--- src/rtl/param_cache.sv ---
// param_cache: direct-mapped, write-through, no-write-allocate data cache.
// Define CACHE_STATS_EN to add saturating read hit/miss counters.
module param_cache #(
  parameter int ADDR_WIDTH  = 16,
  parameter int DATA_WIDTH  = 32,
  parameter int INDEX_WIDTH = 4
) (
  input  logic                    clk,
  input  logic                    rst_n,
  input  logic                    flush_i,
  input  logic                    in_data_req_i,
  output logic                    in_data_gnt_o,
  output logic                    in_data_rvalid_o,
  input  logic [ADDR_WIDTH-1:0]   in_data_addr_i,
  input  logic                    in_data_we_i,
  input  logic [DATA_WIDTH/8-1:0] in_data_be_i,
  output logic [DATA_WIDTH-1:0]   in_data_rdata_o,
  input  logic [DATA_WIDTH-1:0]   in_data_wdata_i,
  output logic                    out_data_req_o,
  input  logic                    out_data_gnt_i,
  input  logic                    out_data_rvalid_i,
  output logic [ADDR_WIDTH-1:0]   out_data_addr_o,
  output logic                    out_data_we_o,
  output logic [DATA_WIDTH/8-1:0] out_data_be_o,
  input  logic [DATA_WIDTH-1:0]   out_data_rdata_i,
  output logic [DATA_WIDTH-1:0]   out_data_wdata_o
`ifdef CACHE_STATS_EN
  ,
  output logic [31:0]             hit_count_o,
  output logic [31:0]             miss_count_o
`endif
);

  localparam int BE_W   = DATA_WIDTH / 8;
  localparam int OFFSET = $clog2(BE_W);
  localparam int TAG_W  = ADDR_WIDTH - INDEX_WIDTH - OFFSET;
  localparam int LINES  = 1 << INDEX_WIDTH;

  typedef enum logic [2:0] {
    S_IDLE, S_HIT_RSP, S_MEM_REQ, S_MEM_WAIT, S_FLUSH
  } state_t;

  state_t                  r_state;
  logic [ADDR_WIDTH-1:0]   r_addr;
  logic                    r_we;
  logic [BE_W-1:0]         r_be;
  logic [DATA_WIDTH-1:0]   r_wdata;
  logic                    r_flush_pend;
  logic [LINES-1:0]        r_valid;
  logic [DATA_WIDTH-1:0]   r_data [LINES];
  logic [TAG_W-1:0]        r_tag  [LINES];

  logic [INDEX_WIDTH-1:0]  w_in_idx;
  logic [TAG_W-1:0]        w_in_tag;
  logic                    w_in_hit;
  logic [INDEX_WIDTH-1:0]  w_idx;
  logic [TAG_W-1:0]        w_tag;
  logic                    w_hit;
  logic                    w_flush;
  logic                    w_gnt;
  logic                    w_mem_rsp;
  logic                    w_hit_rsp;
  logic [DATA_WIDTH-1:0]   w_merged;

  assign w_in_idx  = in_data_addr_i[OFFSET +: INDEX_WIDTH];
  assign w_in_tag  = in_data_addr_i[ADDR_WIDTH-1 -: TAG_W];
  assign w_in_hit  = r_valid[w_in_idx] && (r_tag[w_in_idx] == w_in_tag);
  assign w_idx     = r_addr[OFFSET +: INDEX_WIDTH];
  assign w_tag     = r_addr[ADDR_WIDTH-1 -: TAG_W];
  assign w_hit     = r_valid[w_idx] && (r_tag[w_idx] == w_tag);
  assign w_flush   = flush_i | r_flush_pend;
  assign w_gnt     = (r_state == S_IDLE) & in_data_req_i & ~w_flush;
  assign w_mem_rsp = (r_state == S_MEM_WAIT) & out_data_rvalid_i;
  assign w_hit_rsp = (r_state == S_HIT_RSP);

  always_comb begin
    w_merged = r_data[w_idx];
    for (int b = 0; b < BE_W; b++)
      if (r_be[b]) w_merged[8*b +: 8] = r_wdata[8*b +: 8];
  end

  assign in_data_gnt_o    = w_gnt;
  assign in_data_rvalid_o = w_hit_rsp | w_mem_rsp;
  assign in_data_rdata_o  = w_hit_rsp ? r_data[w_idx] :
                            (w_mem_rsp & ~r_we) ? out_data_rdata_i : '0;

  // Memory-side fields are gated by req so they idle at zero.
  assign out_data_req_o   = (r_state == S_MEM_REQ);
  assign out_data_addr_o  = out_data_req_o ? r_addr : '0;
  assign out_data_we_o    = out_data_req_o & r_we;
  assign out_data_be_o    = !out_data_req_o ? '0 : (r_we ? r_be : '1);
  assign out_data_wdata_o = (out_data_req_o & r_we) ? r_wdata : '0;

  always_ff @(posedge clk or negedge rst_n) begin
    if (!rst_n) begin
      r_state      <= S_IDLE;
      r_addr       <= '0;
      r_we         <= 1'b0;
      r_be         <= '0;
      r_wdata      <= '0;
      r_flush_pend <= 1'b0;
      r_valid      <= '0;
    end else begin
      unique case (r_state)
        S_IDLE: begin
          if (w_flush) begin
            r_flush_pend <= 1'b0;
            r_state      <= S_FLUSH;
          end else if (in_data_req_i) begin
            r_addr  <= in_data_addr_i;
            r_we    <= in_data_we_i;
            r_be    <= in_data_be_i;
            r_wdata <= in_data_wdata_i;
            r_state <= (!in_data_we_i && w_in_hit) ? S_HIT_RSP : S_MEM_REQ;
          end
        end
        S_HIT_RSP: begin
          if (flush_i) r_flush_pend <= 1'b1;
          r_state <= S_IDLE;
        end
        S_MEM_REQ: begin
          if (flush_i) r_flush_pend <= 1'b1;
          if (out_data_gnt_i) r_state <= S_MEM_WAIT;
        end
        S_MEM_WAIT: begin
          if (flush_i) r_flush_pend <= 1'b1;
          if (out_data_rvalid_i) begin
            if (!r_we) r_valid[w_idx] <= 1'b1;
            r_state <= S_IDLE;
          end
        end
        S_FLUSH: begin
          r_valid <= '0;
          r_state <= S_IDLE;
        end
        default: r_state <= S_IDLE;
      endcase
    end
  end

  always_ff @(posedge clk) begin
    if (w_mem_rsp) begin
      if (!r_we) begin
        r_data[w_idx] <= out_data_rdata_i;
        r_tag[w_idx]  <= w_tag;
      end else if (w_hit) begin
        r_data[w_idx] <= w_merged;
      end
    end
  end

`ifdef CACHE_STATS_EN
  logic [31:0] r_hit_cnt;
  logic [31:0] r_miss_cnt;

  always_ff @(posedge clk or negedge rst_n) begin
    if (!rst_n) begin
      r_hit_cnt  <= '0;
      r_miss_cnt <= '0;
    end else if (w_gnt && !in_data_we_i) begin
      if (w_in_hit) begin
        if (r_hit_cnt != '1) r_hit_cnt <= r_hit_cnt + 32'd1;
      end else begin
        if (r_miss_cnt != '1) r_miss_cnt <= r_miss_cnt + 32'd1;
      end
    end
  end

  assign hit_count_o  = r_hit_cnt;
  assign miss_count_o = r_miss_cnt;
`endif

endmodule
--- config.mk ---
export PLATFORM = ihp-sg13g2
export DESIGN_NAME = param_cache
export DESIGN_NICKNAME = d
export VERILOG_FILES = /design/src/rtl/param_cache.sv
export SDC_FILE = /design/constraint.sdc
export NUM_CORES = 1
export LEC_CHECK = 0
export ABC_AREA = 1
export CAP_MARGIN = 5
export CORE_UTILIZATION = 40
export DETAILED_ROUTE_END_ITERATION = 12
export DONT_BUFFER_PORTS = 1
export MAX_ROUTING_LAYER = Metal4
export PLACE_DENSITY_LB_ADDON = 0.1
export SLEW_MARGIN = 5
export SYNTH_ARGS = -nofsm -noshare
export SYNTH_HDL_FRONTEND = slang
export SYNTH_SLANG_ARGS = --single-unit
--- constraint.sdc ---
create_clock -name clk -period 2.05 [get_ports clk]
set_clock_uncertainty 0.2 [all_clocks]
set_input_delay 0.41 -clock clk [delete_from_list [all_inputs] [get_ports clk]]
set_output_delay 0.41 -clock clk [all_outputs]
set_load 0.005 [all_outputs]
==> metrics.txt, run 1 <==
# TYPE chip_impl_metric gauge
chip_impl_info{name="status",value="finished, violations left"} 1
chip_impl_info{name="failing_checks",value="hold timing, fanout limit, setup timing"} 1
chip_impl_metric{name="clk-insertion-delay-late",unit="ns"} 0.37
chip_impl_metric{name="std_cell_rows",unit=""} 116
chip_impl_metric{name="globalRouteTotalUtil",unit=""} 0.161
chip_impl_info{name="critical_path_start_end_classification",value="flip-flop to flip-flop"} 1
chip_impl_info{name="most_common_library_cell_in_the_layout_ignoring_fill_and_taps",value="sg13g2_nand2_1"} 1
chip_impl_metric{name="core_region_area",unit="um2"} 194000
chip_impl_metric{name="global_route_wire_length_before_repair",unit="um"} 300000
chip_impl_metric{name="grt_antenna_before_repair",unit=""} 0
chip_impl_info{name="worstHoldPathType",value="input port to asynchronous set/reset pin"} 1
chip_impl_metric{name="grt-ovfl-total",unit=""} 0
chip_impl_metric{name="required",unit="ns"} 2.10
chip_impl_metric{name="nNetsFinal",unit=""} 6561
chip_impl_info{name="cp_slowest_cell",value="sg13g2_dfrbpq_2"} 1
chip_impl_metric{name="final.fill_count",unit=""} 11100
chip_impl_metric{name="post_synth_mux_area_share",unit=""} 0.000464
chip_impl_metric{name="seq_total_area_yosys",unit=""} 0.466
chip_impl_info{name="synth_flop_cell",value="sg13g2_dfrbpq_1"} 1
chip_impl_info{name="critical_path.most_common_cell",value="sg13g2_nand2_2"} 1
chip_impl_metric{name="worst-endpoint-arrival",unit="ns"} 2.66
chip_impl_metric{name="timing.final.setup_violations",unit=""} 581
chip_impl_metric{name="slew-limit-headroom",unit=""} 0.848
chip_impl_metric{name="r2r_slack",unit="ns"} -0.56
chip_impl_metric{name="worst_pin_slew",unit="ns"} 0.381
chip_impl_metric{name="holdWs",unit="ns"} -0.0194
chip_impl_metric{name="area_growth",unit="%"} 27.2
chip_impl_metric{name="ant_nets",unit=""} 0
chip_impl_metric{name="fin_ws",unit="ns"} -0.564
chip_impl_metric{name="die_width",unit="um"} 477
chip_impl_metric{name="finalCritPeriodShare",unit=""} 1.28
chip_impl_metric{name="die_y",unit="um"} 477
chip_impl_metric{name="max-clock-path-buffers",unit=""} 3
chip_impl_metric{name="wirelength",unit="um"} 209000
chip_impl_metric{name="timing.critical_path.buf_inv",unit=""} 10
chip_impl_metric{name="drt_first_iter_violations",unit=""} 1673
chip_impl_metric{name="finalMaxSlewViolations",unit=""} 0
chip_impl_info{name="timing.critical_path.from_type",value="flip-flop"} 1
chip_impl_metric{name="drc",unit=""} 0
chip_impl_metric{name="synthXorXnorAreaFrac",unit=""} 0.000185
chip_impl_info{name="path_delay_family",value="simple AND/OR/NAND/NOR gates"} 1
chip_impl_metric{name="viasPerCell",unit=""} 5.58
chip_impl_metric{name="synth_area",unit="um2"} 78300
chip_impl_metric{name="rr_worst_depth",unit=""} 27
chip_impl_metric{name="multi_input_area",unit="um2"} 32900
chip_impl_metric{name="gp_congestion",unit=""} 0.626
chip_impl_metric{name="cts.reportedPaths.clkPinSlew",unit="ns"} 0.03
chip_impl_metric{name="cap_viol_max_count",unit=""} 0
chip_impl_metric{name="io_buffer_count",unit=""} 0
chip_impl_metric{name="synth_instances",unit=""} 4943
chip_impl_info{name="final_cell_mix",value="sg13g2_nand2_1 (1,244), sg13g2_nand2_2 (1,056), sg13g2_dfrbpq_1 (743), sg13g2_tiehi (672), sg13g2_buf_1 (475)"} 1
chip_impl_info{name="rsz0062_at_grt",value="yes"} 1
chip_impl_metric{name="number_of_global_route_vias_before_repair",unit=""} 37500
chip_impl_metric{name="achievable-frequency",unit="GHz"} 0.383
chip_impl_metric{name="postSynthRegisterBits",unit=""} 745
chip_impl_metric{name="placedCellCount",unit=""} 6157
chip_impl_metric{name="worstPathMaxFanout",unit=""} 6
chip_impl_info{name="r2r-end",value="r_data[3][28]"} 1
chip_impl_metric{name="detailed_place_hpwl",unit="um"} 158000
chip_impl_metric{name="ys_types",unit=""} 29
chip_impl_metric{name="final_total_power",unit="mW"} 47.6
chip_impl_metric{name="area.sequential",unit="um2"} 36500
chip_impl_info{name="clockRootBuffer",value="sg13g2_buf_16"} 1
chip_impl_metric{name="synth.yosys.warnings",unit=""} 1
chip_impl_metric{name="avgSynthCellArea",unit="um2"} 15.8
chip_impl_info{name="worstSetupEndpointType",value="flip-flop"} 1
chip_impl_metric{name="synth-compound-area-share",unit=""} 0.101
chip_impl_metric{name="layout.core_utilization",unit=""} 0.514
chip_impl_metric{name="insertedDiodeCount",unit=""} 0
chip_impl_info{name="cts_tree",value="built"} 1
chip_impl_info{name="timing.critical_path.from",value="r_addr[3]"} 1
chip_impl_metric{name="clock_tree.htree_level_count",unit=""} 4
chip_impl_metric{name="finalCriticalPeriod",unit="ns"} 2.61
chip_impl_metric{name="number_of_vias_after_detailed_routing",unit=""} 36100
chip_impl_metric{name="floorplan.initialDensity",unit=""} 0.404
chip_impl_metric{name="power.density",unit="nW/um2"} 478
chip_impl_metric{name="fp.dieArea",unit="um2"} 228000
chip_impl_metric{name="avg_wl_per_cell",unit="um"} 32.3
chip_impl_info{name="largest_family_of_logic_cells_by_synthesized_area",value="simple AND/OR/NAND/NOR gates"} 1
chip_impl_metric{name="fin_setup_tns",unit="ns"} -281.93
chip_impl_metric{name="tap-cell-count",unit=""} 0
chip_impl_metric{name="numCtsBuffers",unit=""} 111
chip_impl_metric{name="layout_cell_share_with_drive_strength_beyond_1",unit=""} 0.299
chip_impl_metric{name="final_cell_count_no_fill",unit=""} 6472
chip_impl_metric{name="floorplan.io_pins",unit=""} 179
chip_impl_metric{name="drv_fanout",unit=""} 1
chip_impl_metric{name="finalHoldViolCount",unit=""} 11
chip_impl_metric{name="drt_pass1_iterations",unit=""} 5
chip_impl_metric{name="worst_voltage_drop_across_the_vdd_grid",unit="mV"} 41.5
chip_impl_metric{name="power_leakage",unit="nW"} 6670
chip_impl_metric{name="synthSimpleGateAreaFrac",unit=""} 0.315
chip_impl_metric{name="clkSinkCount",unit=""} 745
chip_impl_metric{name="pin_count_of_the_biggest_net_entering_global_routing",unit=""} 112
chip_impl_info{name="reg2reg_from",value="r_addr[3]"} 1
chip_impl_metric{name="critical-path-max-stage-delay",unit="ns"} 0.23
worst max-delay path by stage:
stage                                      to  slack, ns  cells after the start
final                           r_data[3][28]      -0.56                     27
after global routing       in_data_rdata_o[5]      -0.75                     16
after CTS                 in_data_rdata_o[13]      -0.64                     15
after detailed placement       r_data[15][30]      -0.69                     22
after global placement          r_data[5][29]      -0.70                     21
after floorplan                 r_data[4][10]      -0.03                     27
cell type report:
class,instances,share of cell area
Clock buffer,114,0.0519
Clock inverter,1,0.0000547
Inverter,191,0.0108
Multi-Input combinational cell,3573,0.330
Sequential cell,745,0.367
Tie cell,672,0.0490
Timing Repair Buffer,1176,0.191
routing by layer:
layer / routed length (um) / GRT usage / up-vias
Metal3: 100000 / 0.206 / 602
Metal1: - / - / 18800
Metal2: 103000 / 0.264 / 16700
Metal5: 0 / - / -
Metal4: 5130 / 0.00156 / 0
worst register-to-register path, delay by kind of cell, from the launching register on:
family,cells,stage delay [ns]
DFF,1,0.23
buffers and inverters,10,0.93
and+or+nand+nor,17,1.12
through the flow:
| stage | setup slack, ns | area (um2) |
|---|---|---|
| after floorplan | -0.0277 | 83300 |
| after global placement | -0.699 | 88800 |
| after detailed placement | -0.691 | 88800 |
| after CTS | -0.643 | 98100 |
| after global routing | -0.746 | 99500 |
| final | -0.564 | 99500 |
where the power goes:
group	internal [mW]	total [mW]	switching, mW
Combinational	5.78	12.8	7.02
Sequential	21.6	22.1	0.537
Clock	8.07	12.7	4.59
kinds of logic after synthesis:
group | Yosys count
and+or+nand+nor | 2791
xor gates and xnor gates | 1
muxes | 2
buffers and inverters | 624
other | 1
DFF | 745
AOI/OAI and AO/OA | 779
synthesized netlist by cell type, types with 2 or more instances:
library cell,instances,share of area
sg13g2_nand3_1,200,0.023
sg13g2_mux2_1,2,0.00046
sg13g2_nor3_1,9,0.0010
sg13g2_nand3b_1,11,0.0018
sg13g2_inv_2,3,0.00028
sg13g2_a21oi_2,16,0.0030
sg13g2_nor2_1,171,0.016
sg13g2_buf_1,123,0.011
sg13g2_buf_16,66,0.038
sg13g2_nor2_2,83,0.012
sg13g2_a22oi_1,288,0.040
sg13g2_a21o_1,64,0.010
sg13g2_inv_8,2,0.00046
sg13g2_inv_1,185,0.013
sg13g2_buf_4,76,0.014
sg13g2_a21oi_1,117,0.014
sg13g2_nand2_1,1293,0.12
sg13g2_o21ai_1,294,0.034
sg13g2_nand2_2,1007,0.14
sg13g2_buf_2,62,0.0072
sg13g2_dfrbpq_1,745,0.47
sg13g2_nand2b_1,8,0.00093
sg13g2_nand4_1,2,0.00028
sg13g2_nor2b_1,6,0.00070
sg13g2_buf_8,106,0.032
registers in the layout, summed over array words and instances, names as in the netlist:
| register | count |
|---|---|
| r_state | 3 |
| r_we | 1 |
| r_data | 512 |
| r_valid | 16 |
| r_tag | 160 |
| r_addr | 16 |
| r_be | 4 |
| r_flush_pend | 1 |
| r_wdata | 32 |
timing repair:
action | in CTS | in global routing
gates cloned | 0 | 0
pin swaps | 96 | 49
endpoints found under the setup margin | 644 | 629
gates resized for setup | 298 | 137
hold buffers | 53 | 3
endpoints found under the hold margin | 52 | 1
setup buffers | 108 | 42
Power figures use the tool's default switching activity.
==> inputs of run 2 (changes only) <==
--- a/config.mk
+++ b/config.mk
@@ -16,3 +16,4 @@
 export SYNTH_ARGS = -nofsm -noshare
 export SYNTH_HDL_FRONTEND = slang
 export SYNTH_SLANG_ARGS = --single-unit
+export TNS_END_PERCENT = 1
==> run 2 against run 1 <==
Effect of this change:
- the run still ends with hold timing, fanout limit, setup timing unresolved
- global-route usage decreased by 0.16 points
- via count decreased by 1.5%
- power decreased by 2.1%
- sequential power about the same
- fmax decreased by 1.7%
- register-to-register slack got worse by 0.05 ns
- non-clock buffer count decreased by 126
- routed wire length decreased by 1.2%
- final cell count decreased by 1.9%
- hold slack improved by 0.015 ns
- utilization decreased by 1.3 points
- combinational power decreased by 8%
==> metrics.txt, run 2 (synthesis results as in run 1) <==
# TYPE chip_impl_metric gauge
chip_impl_metric{name="achievable-frequency",unit="GHz"} 0.376
chip_impl_metric{name="detailed_place_hpwl",unit="um"} 155000
chip_impl_metric{name="worst-endpoint-arrival",unit="ns"} 2.70
chip_impl_metric{name="finalMaxSlewViolations",unit=""} 0
chip_impl_metric{name="io_buffer_count",unit=""} 0
chip_impl_metric{name="grt-ovfl-total",unit=""} 0
chip_impl_metric{name="power.share.sequential",unit=""} 0.475
chip_impl_metric{name="ant_nets",unit=""} 0
chip_impl_metric{name="layout_cell_share_with_drive_strength_beyond_1",unit=""} 0.298
chip_impl_metric{name="combinationalPowerShare",unit=""} 0.254
chip_impl_metric{name="max_ffs_per_register",unit=""} 512
chip_impl_info{name="top_register",value="r_data"} 1
chip_impl_metric{name="finalCritPeriodShare",unit=""} 1.30
chip_impl_metric{name="worst_voltage_drop_across_the_vdd_grid",unit="mV"} 29.3
chip_impl_metric{name="fp.dieArea",unit="um2"} 228000
chip_impl_metric{name="gp_congestion",unit=""} 0.639
chip_impl_metric{name="layout.core_utilization",unit=""} 0.500
chip_impl_metric{name="required",unit="ns"} 2.09
chip_impl_metric{name="dpl_worst_slack",unit="ns"} -0.664
chip_impl_metric{name="numCtsBuffers",unit=""} 111
chip_impl_info{name="critical_path_start_end_classification",value="flip-flop to flip-flop"} 1
chip_impl_metric{name="number_of_global_route_vias_before_repair",unit=""} 36700
chip_impl_info{name="status",value="finished, violations left"} 1
chip_impl_metric{name="power_leakage",unit="nW"} 6760
chip_impl_metric{name="globalRouteTotalUtil",unit=""} 0.159
chip_impl_metric{name="clk-insertion-delay-late",unit="ns"} 0.36
chip_impl_metric{name="grt_antenna_before_repair",unit=""} 3
chip_impl_metric{name="clkSinkCount",unit=""} 745
chip_impl_metric{name="die_y",unit="um"} 477
chip_impl_metric{name="slew-limit-headroom",unit=""} 0.838
chip_impl_metric{name="drv_fanout",unit=""} 1
chip_impl_metric{name="avg_wl_per_cell",unit="um"} 32.5
chip_impl_info{name="worstHoldPathType",value="input port to asynchronous set/reset pin"} 1
chip_impl_metric{name="global_route_wire_length_before_repair",unit="um"} 297000
chip_impl_metric{name="pin_count_of_the_biggest_net_entering_global_routing",unit=""} 112
chip_impl_metric{name="std_cell_rows",unit=""} 116
chip_impl_metric{name="fin_ws",unit="ns"} -0.611
chip_impl_metric{name="nNetsFinal",unit=""} 6435
chip_impl_metric{name="floorplan.io_pins",unit=""} 179
chip_impl_info{name="reg.largest.list",value="r_data: 512 flops, r_tag: 160 flops, r_wdata: 32 flops"} 1
chip_impl_metric{name="net_switching_fraction_of_the_power",unit=""} 0.256
chip_impl_info{name="cp_slowest_cell",value="sg13g2_dfrbpq_2"} 1
chip_impl_metric{name="die_width",unit="um"} 477
chip_impl_info{name="cts_tree",value="built"} 1
chip_impl_metric{name="viasPerCell",unit=""} 5.61
chip_impl_metric{name="floorplan.initialDensity",unit=""} 0.404
chip_impl_info{name="worstSetupEndpointType",value="flip-flop"} 1
chip_impl_metric{name="drt_pass1_iterations",unit=""} 5
chip_impl_metric{name="timing.critical_path.buf_inv",unit=""} 11
chip_impl_metric{name="timing.final.setup_violations",unit=""} 568
chip_impl_metric{name="drt_first_iter_violations",unit=""} 1906
chip_impl_metric{name="tap-cell-count",unit=""} 0
chip_impl_info{name="most_common_library_cell_in_the_layout_ignoring_fill_and_taps",value="sg13g2_nand2_1"} 1
chip_impl_info{name="timing.critical_path.from_type",value="flip-flop"} 1
chip_impl_metric{name="drc",unit=""} 0
chip_impl_metric{name="cts.reportedPaths.clkPinSlew",unit="ns"} 0.03
chip_impl_metric{name="holdWs",unit="ns"} -0.00459
chip_impl_info{name="failing_checks",value="hold timing, fanout limit, setup timing"} 1
chip_impl_metric{name="worst_pin_slew",unit="ns"} 0.407
chip_impl_info{name="path_delay_family",value="simple AND/OR/NAND/NOR gates"} 1
chip_impl_info{name="critical_path.most_common_cell",value="sg13g2_nand2_2"} 1
chip_impl_metric{name="number_of_vias_after_detailed_routing",unit=""} 35600
chip_impl_metric{name="wirelength",unit="um"} 206000
chip_impl_metric{name="finalCriticalPeriod",unit="ns"} 2.66
chip_impl_metric{name="power_frac_clock",unit=""} 0.271
chip_impl_metric{name="area_growth",unit="%"} 23.9
chip_impl_metric{name="internal-power",unit="mW"} 34.7
chip_impl_metric{name="max-clock-path-buffers",unit=""} 3
chip_impl_metric{name="critical-path-max-stage-delay",unit="ns"} 0.24
chip_impl_metric{name="cap_viol_max_count",unit=""} 0
chip_impl_metric{name="insertedDiodeCount",unit=""} 0
chip_impl_metric{name="worstPathMaxFanout",unit=""} 8
chip_impl_metric{name="net-switching-power",unit="mW"} 11.9
chip_impl_metric{name="core_region_area",unit="um2"} 194000
chip_impl_info{name="rsz0062_at_grt",value="yes"} 1
chip_impl_metric{name="clock_tree.htree_level_count",unit=""} 4
chip_impl_info{name="clockRootBuffer",value="sg13g2_buf_16"} 1
chip_impl_metric{name="power.density",unit="nW/um2"} 480
chip_impl_metric{name="finalHoldViolCount",unit=""} 1
chip_impl_info{name="final_cell_mix",value="sg13g2_nand2_1 (1,252), sg13g2_nand2_2 (1,048), sg13g2_dfrbpq_1 (744), sg13g2_tiehi (672), sg13g2_buf_1 (418)"} 1
-- run 2: changes by cell type in the layout (fill, tap and decap cells not counted), sizes merged --
| cell | previous run | this run |
|---|---|---|
| buf | 1234 | 1110 |
| dlygate4sd3 | 56 | 54 |
-- run 2: path summary, 6_finish.rpt --
| kind | slack (ns) | from | end | cells after the start |
|---|---|---|---|---|
| max | -0.61 | r_addr[3] | r_data[1][3] | 27 |
| min | -0.005 | rst_n | r_addr[8] | 0 |
| max reg2reg | -0.61 | r_addr[3] | r_data[1][3] | 27 |
| min reg2reg | 0.09 | r_data[2][27] | r_data[2][27] | 2 |
| max in group asynchronous | 1.53 | rst_n | r_wdata[31] | 0 |
| min in group clk | 0.09 | r_data[2][27] | r_data[2][27] | 2 |
-- run 2: stage by stage --
stage | power, mW | instances | hold slack (ns) | setup TNS [ns] | area [um2]
final | 46.6 | 6346 | -0.00459 | -300.30 | 97000
after global routing | 48.4 | 6346 | 0.0213 | -374.18 | 97000
after CTS | 46.1 | 6329 | 0.0146 | -313.68 | 96000
after detailed placement | 32.1 | 6112 | 0.0796 | -288.07 | 88200
after global placement | 32.0 | 6111 | 0.0728 | -262.44 | 88200
after floorplan | 27.9 | 5614 | 0.0617 | -8.19 | 83200
-- run 2: power by group through the flow --
stage / logic (mW) / registers [mW] / clock network [mW]
6_report: 11.8 / 22.1 / 12.6
5_1_grt: 12.9 / 22.2 / 13.3
4_1_cts: 11.2 / 22.1 / 12.8
3_5_place_dp: 9.82 / 22.3 / 0
3_3_place_gp: 9.78 / 22.3 / 0
2_1_floorplan: 5.75 / 22.1 / 0
-- run 2: final cells by class --
type,count,area [um2]
clock inverter,1,5.44
timing repair buffer,1050,16400
inverter,191,1080
multi-input combinational,3573,33000
clock buffer,114,5170
fill,11300,96800
sequential,745,36500
tie,672,4880
-- run 2: metal layers --
metal   routed length [um]  track usage  share of wire  vias up
Metal3               98300        0.202           0.48      612
Metal1                   -            -              -    18500
Metal5                   0            -              0        -
Metal4                5790      0.00298          0.028        0
Metal2              102000        0.262           0.50    16400
-- run 2: worst register-to-register path: cells and delay by family, from the launching register on --
kind | cells | stage delay (ns)
flops | 1 | 0.24
buf+inv | 11 | 1.01
simple gates | 16 | 1.11
-- run 2: timing repair --
action	CTS	global route
gates resized for setup	220	108
endpoints found under the setup margin	648	667
setup buffers	49	22
hold endpoints to repair	55	0
hold buffers	54	0
pin swaps	43	81
==> inputs of run 3 (changes only) <==
--- a/config.mk
+++ b/config.mk
@@ -11,7 +11,8 @@
 export DETAILED_ROUTE_END_ITERATION = 12
 export DONT_BUFFER_PORTS = 1
 export MAX_ROUTING_LAYER = Metal4
-export PLACE_DENSITY_LB_ADDON = 0.1
+export PLACE_DENSITY = 0.61
+export SETUP_SLACK_MARGIN = 0.1
 export SLEW_MARGIN = 5
 export SYNTH_ARGS = -nofsm -noshare
 export SYNTH_HDL_FRONTEND = slang
==> constraint.sdc (replaced) <==
create_clock -name clk -period 2.25 [get_ports clk]
set_clock_uncertainty 0.2 [all_clocks]
set_input_delay 0.45 -clock clk [delete_from_list [all_inputs] [get_ports clk]]
set_output_delay 0.45 -clock clk [all_outputs]
set_load 0.005 [all_outputs]
==> run 3 against run 2 <==
Effect of this change:
- the run ends with fanout limit, setup timing unresolved
- sequential share of layout area increased by 0.68 points
- final cell count shrank 2.7%
- register-to-register slack improved by 0.27 ns
- fmax rose by 2.6%
- combinational power is 12% lower
- clock power fell by 9%
- setup slack better by 0.27 ns
==> metrics.txt, run 3 (synthesis results as in run 1) <==
# TYPE chip_impl_metric gauge
chip_impl_info{name="status",value="finished, violations left"} 1
chip_impl_info{name="failing_checks",value="fanout limit, setup timing"} 1
chip_impl_metric{name="fin_setup_tns",unit="ns"} -137.92
chip_impl_metric{name="gp_congestion",unit=""} 0.641
chip_impl_metric{name="pin_count_of_the_biggest_net_entering_global_routing",unit=""} 112
chip_impl_metric{name="clk-insertion-delay-late",unit="ns"} 0.37
chip_impl_metric{name="drv_fanout",unit=""} 1
chip_impl_metric{name="finalCritPeriodShare",unit=""} 1.15
chip_impl_metric{name="rr_worst_depth",unit=""} 25
chip_impl_metric{name="core_region_area",unit="um2"} 194000
chip_impl_metric{name="drc",unit=""} 0
chip_impl_metric{name="slew-limit-headroom",unit=""} 0.833
chip_impl_metric{name="grt_antenna_before_repair",unit=""} 1
chip_impl_metric{name="final.fill_count",unit=""} 11200
chip_impl_metric{name="finalCriticalPeriod",unit="ns"} 2.59
chip_impl_metric{name="layout_cell_share_with_drive_strength_beyond_1",unit=""} 0.298
chip_impl_metric{name="die_width",unit="um"} 477
chip_impl_info{name="cts_tree",value="built"} 1
chip_impl_metric{name="global_route_wire_length_before_repair",unit="um"} 287000
chip_impl_info{name="worstSetupEndpointType",value="flip-flop"} 1
chip_impl_metric{name="finalHoldViolCount",unit=""} 0
chip_impl_metric{name="worst-endpoint-arrival",unit="ns"} 2.63
chip_impl_metric{name="metal4_length",unit="um"} 8120
chip_impl_info{name="worstHoldPathType",value="input port to asynchronous set/reset pin"} 1
chip_impl_metric{name="r2r_slack",unit="ns"} -0.34
chip_impl_metric{name="worst_pin_slew",unit="ns"} 0.419
chip_impl_metric{name="numCtsBuffers",unit=""} 111
chip_impl_metric{name="clkSinkCount",unit=""} 745
chip_impl_info{name="final_cell_mix",value="sg13g2_nand2_1 (1,267), sg13g2_nand2_2 (1,033), sg13g2_dfrbpq_1 (741), sg13g2_tiehi (672), sg13g2_o21ai_1 (294)"} 1
chip_impl_metric{name="number_of_vias_after_detailed_routing",unit=""} 35800
chip_impl_info{name="timing.critical_path.from",value="r_addr[3]"} 1
chip_impl_metric{name="power.density",unit="nW/um2"} 442
chip_impl_metric{name="metal3_wirelength",unit="um"} 93600
chip_impl_info{name="top_register",value="r_data"} 1
chip_impl_metric{name="wl_metal2",unit="um"} 96900
chip_impl_metric{name="number_of_global_route_vias_before_repair",unit=""} 36200
chip_impl_info{name="reg.largest.list",value="r_data: 512 flops, r_tag: 160 flops, r_wdata: 32 flops"} 1
chip_impl_metric{name="timing.final.setup_violations",unit=""} 544
chip_impl_metric{name="area.sequential",unit="um2"} 36500
chip_impl_metric{name="insertedDiodeCount",unit=""} 0
chip_impl_metric{name="power_leakage",unit="nW"} 6870
chip_impl_metric{name="clock_tree.htree_level_count",unit=""} 4
chip_impl_metric{name="die_y",unit="um"} 477
chip_impl_info{name="r2r-end",value="r_data[2][20]"} 1
chip_impl_metric{name="worstPathMaxFanout",unit=""} 7
chip_impl_info{name="critical_path_start_end_classification",value="flip-flop to flip-flop"} 1
chip_impl_info{name="reg2reg_from",value="r_addr[3]"} 1
chip_impl_metric{name="floorplan.io_pins",unit=""} 179
chip_impl_metric{name="nNetsFinal",unit=""} 6263
chip_impl_metric{name="area_growth",unit="%"} 21.8
chip_impl_metric{name="fin_ws",unit="ns"} -0.344
chip_impl_metric{name="drt_pass1_iterations",unit=""} 5
chip_impl_metric{name="layout.core_utilization",unit=""} 0.492
chip_impl_metric{name="finalMaxSlewViolations",unit=""} 0
chip_impl_metric{name="net-switching-power",unit="mW"} 10.7
chip_impl_metric{name="max_ffs_per_register",unit=""} 512
chip_impl_metric{name="combinationalPowerShare",unit=""} 0.247
chip_impl_metric{name="internal-power",unit="mW"} 31.5
chip_impl_metric{name="drt_first_iter_violations",unit=""} 2280
chip_impl_metric{name="avg_wl_per_cell",unit="um"} 32.2
chip_impl_metric{name="wirelength",unit="um"} 199000
chip_impl_info{name="timing.critical_path.from_type",value="flip-flop"} 1
chip_impl_metric{name="cts.reportedPaths.clkPinSlew",unit="ns"} 0.03
chip_impl_metric{name="io_buffer_count",unit=""} 0
chip_impl_metric{name="floorplan.initialDensity",unit=""} 0.404
chip_impl_metric{name="power.share.sequential",unit=""} 0.480
chip_impl_metric{name="worst_voltage_drop_across_the_vdd_grid",unit="mV"} 14.1
chip_impl_metric{name="power_frac_clock",unit=""} 0.273
chip_impl_metric{name="grt-ovfl-total",unit=""} 0
chip_impl_info{name="rsz0062_at_grt",value="yes"} 1
chip_impl_metric{name="std_cell_rows",unit=""} 116
chip_impl_metric{name="required",unit="ns"} 2.29
chip_impl_info{name="clockRootBuffer",value="sg13g2_buf_16"} 1
chip_impl_metric{name="ant_nets",unit=""} 0
chip_impl_info{name="most_common_library_cell_in_the_layout_ignoring_fill_and_taps",value="sg13g2_nand2_1"} 1
chip_impl_metric{name="detailed_place_hpwl",unit="um"} 151000
chip_impl_metric{name="globalRouteTotalUtil",unit=""} 0.152
chip_impl_metric{name="fp.dieArea",unit="um2"} 228000
chip_impl_metric{name="tap-cell-count",unit=""} 0
chip_impl_metric{name="multi_input_area",unit="um2"} 32800
chip_impl_metric{name="cap_viol_max_count",unit=""} 0
chip_impl_metric{name="viasPerCell",unit=""} 5.80
chip_impl_metric{name="achievable-frequency",unit="GHz"} 0.386
chip_impl_metric{name="max-clock-path-buffers",unit=""} 3
chip_impl_metric{name="net_switching_fraction_of_the_power",unit=""} 0.253
-- run 3: changes by cell type in the layout (fill, tap and decap cells not counted), sizes merged --
cell         before  now
buf            1110  939
dlygate4sd2       0    1
dlygate4sd3      54   52
-- run 3: worst max path at each step --
stage,endpoint
final,r_data[2][20]
after global routing,in_data_rdata_o[20]
after CTS,in_data_rdata_o[20]
after detailed placement,r_data[13][24]
after global placement,r_data[15][24]
after floorplan,r_data[4][10]
-- run 3: stage by stage --
step | power (mW) | hold WS (ns) | instance area [um2] | setup slack (ns) | cells
4_1_cts | 41.7 | 0.0255 | 94600 | -0.440 | 6148
3_5_place_dp | 29.0 | 0.0753 | 87000 | -0.421 | 5940
6_report | 42.2 | 0.0254 | 95300 | -0.344 | 6174
2_1_floorplan | 25.4 | 0.0617 | 83200 | 0.139 | 5614
3_3_place_gp | 28.9 | 0.0710 | 87000 | -0.404 | 5940
5_1_grt | 43.6 | 0.0143 | 95300 | -0.538 | 6174
-- run 3: area by class of cell --
type | count | share of cell area
sequential | 745 | 0.383
multi-input combinational | 3573 | 0.344
timing repair buffer | 878 | 0.156
clock buffer | 114 | 0.0543
tie | 672 | 0.0512
inverter | 191 | 0.0113
clock inverter | 1 | 0.0000571
-- run 3: worst max-delay path: stages, from the launching register on --
cell and delay (ns):
sg13g2_dfrbpq_2 0.19, sg13g2_buf_8 0.09, sg13g2_nor2_2 0.04, sg13g2_buf_2 0.08, sg13g2_buf_8 0.08, sg13g2_buf_16 0.07, sg13g2_buf_16 0.08, sg13g2_buf_16 0.08
sg13g2_buf_8 0.07, sg13g2_a22oi_1 0.09, sg13g2_nand2_1 0.07, sg13g2_a22oi_1 0.15, sg13g2_nand3_1 0.14, sg13g2_buf_1 0.09, sg13g2_buf_1 0.06, sg13g2_buf_1 0.06
sg13g2_buf_1 0.06, sg13g2_buf_1 0.06, sg13g2_buf_2 0.07, sg13g2_nand2_2 0.03, sg13g2_o21ai_1 0.13, sg13g2_nand3_1 0.10, sg13g2_nand2_2 0.15, sg13g2_buf_4 0.13
sg13g2_nand2_1 0.04, sg13g2_nand2_1 0.05
-- run 3: what timing repair did --
| item | 4_1_cts | 5_1_grt |
|---|---|---|
| hold buffers | 53 | 0 |
| setup buffers | 40 | 24 |
| hold endpoints to repair | 67 | 0 |
| setup endpoints to repair | 627 | 646 |
| pin swaps | 36 | 52 |
| gates resized for setup | 166 | 77 |
-- run 3: metal layers --
metal	track usage	share of wire	up-vias
Metal5	-	0	-
Metal4	0.00376	0.041	0
Metal3	0.190	0.47	965
Metal2	0.253	0.49	16600
Metal1	-	-	18200
-- run 3: power by group through the flow --
stage	Clock, mW	Combinational, mW	Sequential, mW
after detailed placement	0	8.68	20.3
after global placement	0	8.62	20.3
after CTS	11.5	9.97	20.2
after floorplan	0	5.23	20.2
after global routing	12.0	11.3	20.3
final	11.5	10.4	20.2
